`src/rtl/pipeFlow_pkg.sv`:
```
// Shared pipeline parameters and lane data type for the beat packer.
// Latency: n/a (types and constants only).
// Backpressure: n/a.
package pipeFlow_pkg;

  // Width of one beat coming out of the upstream pipeline.
  localparam int PF_DATA_W = 5;
  // Beats gathered into one output word.
  localparam int PF_PACK_N = 4;

  // One lane of an output word at the default beat width.
  typedef logic [PF_DATA_W-1:0] lane_t;

endpackage : pipeFlow_pkg

```
`src/rtl/pipe_packer.sv`:
```
// Packs DATA_W-bit beats into DATA_W*PACK_N-bit words; flush emits a partial word.
// Latency: the completing beat (or honoured flush) in cycle N gives out_valid in cycle N+1.
// Backpressure: in_rdy = !out_valid || out_rdy; a held word stalls input and flush.
module pipe_packer
  import pipeFlow_pkg::*;
#(
  parameter int DATA_W = PF_DATA_W,
  parameter int PACK_N = PF_PACK_N
) (
  input  logic                     clk_i,
  input  logic                     reset_i,
  input  logic [DATA_W-1:0]        in_val,
  input  logic                     in_valid,
  output logic                     in_rdy,
  input  logic                     flush_i,
  output logic [DATA_W*PACK_N-1:0] out_word,
  output logic [3:0]               out_count,
  output logic                     out_valid,
  input  logic                     out_rdy
);

  localparam int CNT_W = (PACK_N > 2) ? $clog2(PACK_N) : 1;
  localparam logic [CNT_W-1:0] LAST_LANE = CNT_W'(PACK_N - 1);

  logic [DATA_W-1:0]        lanes [PACK_N];
  logic [CNT_W-1:0]         cnt;
  logic                     acc;
  logic                     flush_ok;
  logic                     emit;
  logic [DATA_W*PACK_N-1:0] nxt_word;
  logic [3:0]               nxt_count;

  // The output register can take a new word whenever it is empty or being drained.
  assign in_rdy    = !out_valid || out_rdy;
  assign acc       = in_valid && in_rdy;
  assign flush_ok  = flush_i && in_rdy;
  // A word leaves on the last lane, or on a flush that has at least one beat to send.
  assign emit      = (acc && (cnt == LAST_LANE)) || (flush_ok && (acc || (cnt != '0)));
  assign nxt_count = 4'(cnt) + 4'(acc);

  // Assemble the candidate word: stored lanes, plus this cycle's beat, zeros above.
  always_comb begin
    nxt_word = '0;
    for (int i = 0; i < PACK_N; i++) begin
      if (i < int'(cnt)) begin
        nxt_word[i*DATA_W +: DATA_W] = lanes[i];
      end else if (acc && (i == int'(cnt))) begin
        nxt_word[i*DATA_W +: DATA_W] = in_val;
      end
    end
  end

  // Lane storage and fill counter; everything is cleared once a word is emitted.
  always_ff @(posedge clk_i or negedge reset_i) begin
    if (!reset_i) begin
      cnt <= '0;
      for (int i = 0; i < PACK_N; i++) begin
        lanes[i] <= '0;
      end
    end else if (emit) begin
      cnt <= '0;
      for (int i = 0; i < PACK_N; i++) begin
        lanes[i] <= '0;
      end
    end else if (acc) begin
      cnt <= cnt + 1'b1;
      for (int i = 0; i < PACK_N; i++) begin
        if (i == int'(cnt)) begin
          lanes[i] <= in_val;
        end
      end
    end
  end

  // Output register: load on emit (only possible when free), drop valid when drained.
  always_ff @(posedge clk_i or negedge reset_i) begin
    if (!reset_i) begin
      out_word  <= '0;
      out_count <= '0;
      out_valid <= 1'b0;
    end else if (emit) begin
      out_word  <= nxt_word;
      out_count <= nxt_count;
      out_valid <= 1'b1;
    end else if (out_valid && out_rdy) begin
      out_valid <= 1'b0;
    end
  end

endmodule : pipe_packer

```
`config.mk`:
```
export PLATFORM = asap7
export DESIGN_NAME = pipe_packer
export DESIGN_NICKNAME = d
export VERILOG_FILES = /design/src/rtl/pipeFlow_pkg.sv /design/src/rtl/pipe_packer.sv
export SDC_FILE = /design/constraint.sdc
export NUM_CORES = 1
export LEC_CHECK = 0
export ABC_AREA = 1
export BUFFER_PORTS_ARGS = -buffer_cell BUFx2_ASAP7_75t_R
export CAP_MARGIN = 40
export CELL_PAD_IN_SITES_DETAIL_PLACEMENT = 0
export CELL_PAD_IN_SITES_GLOBAL_PLACEMENT = 1
export CORE_UTILIZATION = 30
export CORNER = BC
export CTS_CLUSTER_DIAMETER = 8
export DETAILED_ROUTE_END_ITERATION = 10
export GPL_ROUTABILITY_DRIVEN = 1
export GPL_TIMING_DRIVEN = 0
export HOLD_SLACK_MARGIN = 3.0
export PLACE_DENSITY_LB_ADDON = 0.1
export SKIP_LAST_GASP = 1
export SYNTH_ARGS = -nofsm -noshare
export SYNTH_HDL_FRONTEND = slang
export SYNTH_SLANG_ARGS = --single-unit
```
`constraint.sdc`:
```
# times in ps, capacitances in fF
create_clock -name clk_i -period 540 [get_ports clk_i]
set_input_delay 54 -clock clk_i [delete_from_list [all_inputs] [get_ports clk_i]]
set_output_delay 54 -clock clk_i [all_outputs]
set_load 2 [all_outputs]
```
==> results of run 1 <==
[layout make-up]
type,instances,share of cell area (%)
tap,78,5.40
timing repair buffer,29,5.02
sequential,41,36.9
inverter,50,5.33
tie,42,4.36
clock buffer,8,2.60
multi-input combinational,134,36.9
buffer,17,3.43
[power breakdown]
part	total (uW)	leakage [uW]	switching [uW]	internal, uW
clock	90.1	0.000913	38.9	51.2
sequential	157	0.00427	16.4	140
combinational	242	0.0146	157	84.4
total	489	0.0198	213	276
[per-layer routing]
layer	wire [microns]	share of wire (%)	global-route usage [%]	up-vias
M2	319	45	13.2	1293
M3	335	47	10.9	62
M5	20	2.8	1.66	0
M1	-	-	-	857
M4	37	5.2	2.19	23
M6	0	0	0	0
M7	0	0	0	-
[flip-flops by register name (all words and copies together) (netlist names)]
| register | flops |
|---|---|
| out_word | 20 |
| lanes | 15 |
| out_count | 3 |
| cnt | 2 |
| out_valid | 1 |
[per-stage QoR]
stage          hold slack (ps)  util (%)
2_1_floorplan             36.3         -
6_report                  34.7      37.2
3_3_place_gp              37.7      36.2
3_5_place_dp              38.0      36.2
4_1_cts                   35.7      37.2
5_1_grt                   36.4      37.2
[path summary, 6_finish.rpt]
path	start	endpoint	slack, ps	cells after the start
worst max-delay path	cnt[1]	out_word[11]	329	7
worst max register to register	cnt[1]	out_word[11]	329	7
max in group asynchronous	reset_i	out_word[17]	476	1
worst min register to register	out_word[15]	out_word[15]	38	1
min in group clk_i	in_val[1]	out_word[11]	36	3
worst min-delay path	reset_i	out_word[3]	35	1
[logic make-up after synthesis]
| logic type | count (synthesis) |
|---|---|
| AOI/OAI and AO/OA | 56 |
| buffers and inverters | 67 |
| DFF | 41 |
| other | 2 |
| and+or+nand+nor | 78 |
[cell usage after synthesis, drive strengths merged]
cell type  instances
INV               50
DFFASRHQN         41
NAND2             33
AOI21             27
NAND3             24
OAI21             24
BUF               17
AND2              11
NOR2               9
OAI22              5
AND3               1
TIEHI              1
TIELO              1
==> results.toml, run 1 <==
[setup_path]
crit_chain = "BUFx6f > NOR2x1 > NAND2x2 > NAND2x2 > INVx4 > BUFx6f > OAI21x1"
worst-path-max-fanout = 10
cp.arrival_ps = 241
cp_top_family = "simple AND/OR/NAND/NOR gates"
max_stage_delay_ps = 44
worst-endpoint-required_ps = 571
cp-start-kind = "register"
crit_type = "register to register"
critPathBufInv = 3
crit_path_end_kind = "register"
critPathSlowestCell = "DFFASRHQNx1"

[finish]
mostFrequentLayoutCell = "INVx1"
drive_gt1_share_pct = 22.1
num_antenna_cells = 0
nets = 330
register_area_sq_um = 15.5
stdcell_area_sq_um = 42.1
multi_input_area_sq_um = 15.6
layout_common_cells = "48 x INVx1, 42 x BUFx2, 41 x DFFASRHQNx1, 41 x TIEHIx1, 30 x NAND2x1"
final_cells = 399
syn2layout_area_growth_pct = 20.7
fill_cells = 625

[clock_network]
numCtsBuffers = 5
htree_num_levels = 2
cts_tree = "done"
path_clk_slew_ps = 19
clkLatencyLatePin_ps = 44
post_cts_resized = 0
cts_setup_buffers = 0
holdBufCountCts = 0
cts_sinks = 41
clockBufferDepth = 2
root_buffer = "BUFx4"

[yosys]
syn_avg_cell_area_sq_um = 0.143
synth_area_leaders = "DFFASRHQNx1 45%, NAND3x1 11%, AOI21x1 9.0%, OAI21x1 8.0%, NAND2x1 7.5%"
synth_simple_gate_area_share_pct = 25.5
synth.largest_area_cell = "DFFASRHQNx1"
synth_compound_area_share_pct = 19.1
synth_top_area_share_pct = 44.6
syn_inst = 244
yosysSeqAreaShare_pct = 44.6
synth_area_sq_um = 34.9
ys_seq_elements = 41
synth_comb_area_leader = "simple AND/OR/NAND/NOR gates"
synth_warnings = 1
synth_fa_ha_area_share_pct = 0
ys_types = 20
synth_xor_xnor_area_share_pct = 0

[floorplan]
fp.dieArea_sq_um = 163
die_width_microns = 12.8
rows = 39
initial_utilization_pct = 30.8
pin_count = 36
fp.dieH_microns = 12.8
core_area_sq_um = 113

[timing]
slew_headroom_pct = 56.3
worst_slack_ps = 329
fin_crit_ps = 211
tightest_slew_ps = 140
fin_skew_ps = 2.83
hold_viol = 0
setup_violations = 0
slew_violations = 0
finalCritPeriodShare_pct = 39.0
max_freq_mhz = 4750
finalSetupTns_ps = 0
rsz0062_at_grt = "false"

[detailed_routing]
vias = 2235
routed_wl_microns = 713
routedWlPerCell_microns = 1.79
detail-route-antenna-nets = 0
drtIter0Drc = 42
vias_per_cell = 5.60
drc = 0
firstDrtPassIters = 3

[place]
finalWeightedCongestion = 0.526
place_ws_ps = 314
place_hpwl_microns = 494
post-place-cells = 391
placed_area_sq_um = 41.0
io_buffers = 29

[global_routing]
grt_pass1_wl_microns = 1130
grt_overflow = 0
grt_max_degree = 42
grt_usage_pct = 5.68
grt_pass1_vias = 2131

[power]
vdd_drop_max_mv = 2.93
power_uw = 489
power_density_nw_per_um2 = 11600
power.leakage_uw = 0.0198

[job]
maxCapViolCount = 0

[hold_path]
hold_class = "input pin to async pin"

[status]
status = "finished clean"
No activity file was read; power rests on OpenSTA's default activity.
==> run 2: changes to the inputs <==
Clock period 540 ps to 190 ps, I/O delays scaled along.
==> run 2 against run 1 <==
  * Sequential power rose to 2.8 times the previous value
  * Final cell count up 3.8%
  * Register-to-register slack worse by 320 ps
  * Total power rose to 2.9 times the previous value
  * Non-clock buffer count up 15
  * Clock skew up 0.32 ps
  * Setup slack worse by 320 ps
  * Largest cell class unchanged
  * Largest power group unchanged
==> results.toml, run 2 (same netlist as run 1, synthesis figures left out) <==
[detailed_routing]
drt-m2-wl_microns = 317
m4WireLength_microns = 37
drc = 0
routed_wl_microns = 721
firstDrtPassIters = 3
routedWlPerCell_microns = 1.74
vias_per_cell = 5.55
wl_m3_microns = 345
detail-route-antenna-nets = 0
drtIter0Drc = 37
vias = 2296
routed.top_layer = "M5"

[hold_path]
hold_start = "in_valid"
hold_class = "input pin to register"

[floorplan]
core_area_sq_um = 113
pin_count = 36
fp.dieArea_sq_um = 163
initial_utilization_pct = 30.8
rows = 39
fp.dieH_microns = 12.8
die_width_microns = 12.8

[power]
power_frac_seq_pct = 31.4
clkPwrFrac_pct = 18.1
switching_share_pct = 43.2
power_uw = 1420
power_density_nw_per_um2 = 32700
power.internal_uw = 805
power_frac_comb_pct = 50.5
vdd_drop_max_mv = 8.50
p_sw_uw = 612
power.leakage_uw = 0.0209

[job]
maxCapViolCount = 0

[global_routing]
grt_pass1_wl_microns = 1140
grt_overflow = 0
grt_pass1_vias = 2179
grt_usage_pct = 5.73
grt_max_degree = 42

[timing]
slew_headroom_pct = 55.4
max_freq_mhz = 5510
fin_crit_ps = 182
slew_violations = 0
fin_skew_ps = 3.15
setup_violations = 0
hold_viol = 0
finalCritPeriodShare_pct = 95.6
rsz0062_at_grt = "false"
tightest_slew_ps = 143

[finish]
mostFrequentLayoutCell = "BUFx2"
layout_common_cells = "49 x BUFx2, 48 x INVx1, 41 x DFFASRHQNx1, 41 x TIEHIx1, 30 x NAND2x1"
final_cells = 414
syn2layout_area_growth_pct = 24.4
register_area_sq_um = 15.5
multi_input_area_sq_um = 15.6
fill_cells = 633
nets = 345
drive_gt1_share_pct = 25.9
num_antenna_cells = 0
top_regs = "out_word (20), lanes (15), out_count (3)"
regMostFlops = "out_word"
largest_reg_flops = 20

[place]
post-place-cells = 391
finalWeightedCongestion = 0.526
place_hpwl_microns = 494
io_buffers = 29

[clock_network]
path_clk_slew_ps = 17
root_buffer = "BUFx4"
clockBufferDepth = 2
numCtsBuffers = 5
htree_num_levels = 2
cts_tree = "done"
cts_sinks = 41
clkLatencyLatePin_ps = 43

[setup_path]
worst_r2r_path_depth = 7
worst-endpoint-required_ps = 221
r2r_start = "cnt[1]"
cp-startpoint = "cnt[1]"
worst-path-max-fanout = 10
r2r_end = "out_word[11]"
crit_type = "register to register"
cp-start-kind = "register"
endpoint = "out_word[11]"
cp.arrival_ps = 212
crit_path_end_kind = "register"
r2r_slack_ps = 8

[status]
status = "finished clean"
run 2: power by group through the flow:
stage	sequential [uW]	clock, uW	combinational, uW
3_3_place_gp	454	0	693
3_5_place_dp	455	0	694
2_1_floorplan	451	0	562
6_report	445	256	716
4_1_cts	446	261	719
5_1_grt	450	271	758
run 2: critical path: stages (launching register included):
cell and delay, ps:
DFFASRHQNx1 44, BUFx6f 21, NOR2x2 16, NAND2x2 14
NAND2x2 17, INVx4 14, BUFx6f 21, OAI21x1 12
run 2: final cells by class:
class | instances | area share, %
tap | 78 | 5.24
sequential | 41 | 35.8
tie | 42 | 4.24
clock buffer | 8 | 2.52
timing repair buffer | 44 | 7.66
buffer | 17 | 3.33
multi-input combinational | 134 | 36.0
inverter | 50 | 5.18
run 2: layer usage:
layer	up-vias	GRT usage, %
M3	64	11.1
M5	0	1.66
M2	1322	13.3
M7	-	0
M4	23	2.16
M1	887	-
M6	0	0
run 2: what timing repair did:
item / in CTS / in global routing
setup buffers: 5 / 3
pin swaps: 2 / 2
endpoints found under the hold margin: 9 / 1
hold buffers: 6 / 1
setup endpoints to repair: 24 / 9
resized for setup: 1 / 0
run 2: how the worst min path moves through the flow:
stage / endpoint / slack, ps / cells past startpoint
floorplan: cnt[0] / 2 / 0
global placement: out_word[16] / 38 / 1
detailed placement: out_word[15] / 38 / 1
CTS: out_valid / 3 / 4
global route: cnt[0] / 8 / 4
finish: cnt[0] / 9 / 4
run 2: per-stage QoR:
| step | worst slack (ps) | setup TNS (ps) | cell area, sq um | utilization (%) | hold WS [ps] |
|---|---|---|---|---|---|
| finish | 8.41 | 0 | 43.4 | 38.3 | 9.22 |
| floorplan | 8.84 | 0 | 36.6 | - | 2.10 |
| global route | 1.03 | 0 | 43.4 | 38.3 | 7.69 |
| CTS | 2.82 | 0 | 43.0 | 38.0 | 3.30 |
| global placement | -16.7 | -221 | 41.0 | 36.2 | 37.7 |
| detailed placement | -17.5 | -234 | 41.0 | 36.2 | 38.0 |
==> run 3: changes to the inputs <==
Settings changed: CTS_BUF_LIST set to BUFx4_ASAP7_75t_R.
==> run 3 against run 2 <==
  * Via count is 0.78% lower
  * Count of clock-buffer cells in the layout is 3 lower
  * Final cell count stayed put
  * Utilization is 0.36 points lower
  * Combinational power hardly changed
  * Clock power is 30% lower
  * Critical path depth stayed put
  * Total power is 5.4% lower
  * Register-to-register slack hardly changed
  * Clock skew is 0.12 ps lower
  * Largest cell class unchanged
==> results.toml, run 3 (same netlist as run 1, synthesis figures left out) <==
[floorplan]
fp.dieH_microns = 12.8
pin_count = 36
core_area_sq_um = 113
die_width_microns = 12.8
rows = 39
initial_utilization_pct = 30.8
fp.dieArea_sq_um = 163

[finish]
top_regs = "out_word (20), lanes (15), out_count (3)"
mostFrequentLayoutCell = "BUFx2"
utilization_pct = 38.0
drive_gt1_share_pct = 25.9
num_antenna_cells = 0
syn2layout_area_growth_pct = 23.2
nets = 345
layout_common_cells = "49 x BUFx2, 48 x INVx1, 41 x DFFASRHQNx1, 41 x TIEHIx1, 30 x NAND2x1"
regMostFlops = "out_word"
largest_reg_flops = 20
stdcell_area_sq_um = 43.0
final_cells = 414

[setup_path]
worst-path-max-fanout = 10
crit_chain = "BUFx6f > NOR2x2 > NAND2x2 > NAND2x2 > INVx4 > BUFx6f > OAI21x1"
max_stage_delay_ps = 44
crit_path_end_kind = "register"
critPathSlowestCell = "DFFASRHQNx1"
r2r_end = "out_word[14]"
cp-start-kind = "register"
r2r_slack_ps = 8
cp.arrival_ps = 211
worst-endpoint-required_ps = 220
r2r_start = "cnt[1]"
worst_r2r_path_depth = 7
crit_type = "register to register"

[power]
vdd_drop_max_mv = 8.43
power_density_nw_per_um2 = 31200
power.leakage_uw = 0.0205

[clock_network]
path_clk_slew_ps = 19
numCtsBuffers = 5
clockBufferDepth = 2
htree_num_levels = 2
cts_sinks = 41
cts_tree = "done"
root_buffer = "BUFx4"
clkLatencyLatePin_ps = 43

[detailed_routing]
detail-route-antenna-nets = 0
vias_per_cell = 5.50
vias = 2278
routedWlPerCell_microns = 1.73
routed_wl_microns = 718
drtIter0Drc = 43
drc = 0
firstDrtPassIters = 3

[timing]
finalCritPeriodShare_pct = 95.6
worst_slack_ps = 8.43
slew_headroom_pct = 54.6
setup_violations = 0
rsz0062_at_grt = "false"
fin_skew_ps = 3.03
slew_violations = 0
fin_crit_ps = 182
max_freq_mhz = 5510
tightest_slew_ps = 145
hold_viol = 0

[global_routing]
grt_pass1_vias = 2186
grt_pass1_wl_microns = 1140
grt_max_degree = 42
grt_usage_pct = 5.74
grt_overflow = 0

[place]
finalWeightedCongestion = 0.526
placed_area_sq_um = 41.0
place_hpwl_microns = 494
io_buffers = 29
post-place-cells = 391
place_ws_ps = -17.5

[hold_path]
hold_class = "input pin to async pin"

[status]
status = "finished clean"

[job]
maxCapViolCount = 0
## run 3: routing by layer
metal | up-vias | track usage [%] | routed length (microns)
M1 | 887 | - | -
M6 | 0 | 0 | 0
M2 | 1302 | 13.3 | 314
M4 | 26 | 1.99 | 36
M5 | 0 | 1.73 | 20
M3 | 63 | 11.1 | 346
M7 | - | 0 | 0
## run 3: how the worst max path moves through the flow
stage / slack [ps] / from / to / depth (start not counted)
detailed placement: -17 / cnt[1] / out_word[13] / 7
floorplan: 9 / cnt[1] / out_word[10] / 7
finish: 8 / cnt[1] / out_word[14] / 7
CTS: 2 / out_valid / out_word[13] / 7
global placement: -17 / cnt[1] / out_word[13] / 7
global route: 2 / out_valid / out_word[11] / 7
## run 3: cell type report
class                   instances  area, sq um
flip-flops and latches         41         15.5
repair buffers                 44         3.32
well taps                      78         2.27
inverters                      50         2.25
tie cells                      42         1.84
fillers                       635         70.2
multi-input cells             134         15.6
clock inverters                 3        0.175
plain buffers                  17         1.44
clock buffers                   5        0.510
## run 3: per-stage QoR
step | setup TNS, ps | hold WS, ps | power, uW
5_1_grt | 0 | 8.61 | 1400
4_1_cts | 0 | 8.49 | 1350
3_5_place_dp | -234 | 38.0 | 1150
6_report | 0 | 8.66 | 1340
3_3_place_gp | -221 | 37.7 | 1150
2_1_floorplan | 0 | 2.10 | 1010
## run 3: where the power goes
group / internal (uW) / switching, uW
registers: 399 / 46.5
logic: 261 / 455
clock network: 68.4 / 111
## run 3: worst max-delay path, delay by kind of cell, from the launching register on
kind | cells | cell delay, ps
AND/OR/NAND/NOR | 3 | 47
flip-flops | 1 | 44
AO/OA/AOI/OAI | 1 | 12
buffers and inverters | 3 | 57
## run 3: repair_timing
item                                    CTS  global route
endpoints found under the setup margin   24             9
gates resized for setup                   1             0
hold endpoints to repair                 13             0
setup buffers                             5             3
hold buffers                              7             0
pin swaps                                 2             2
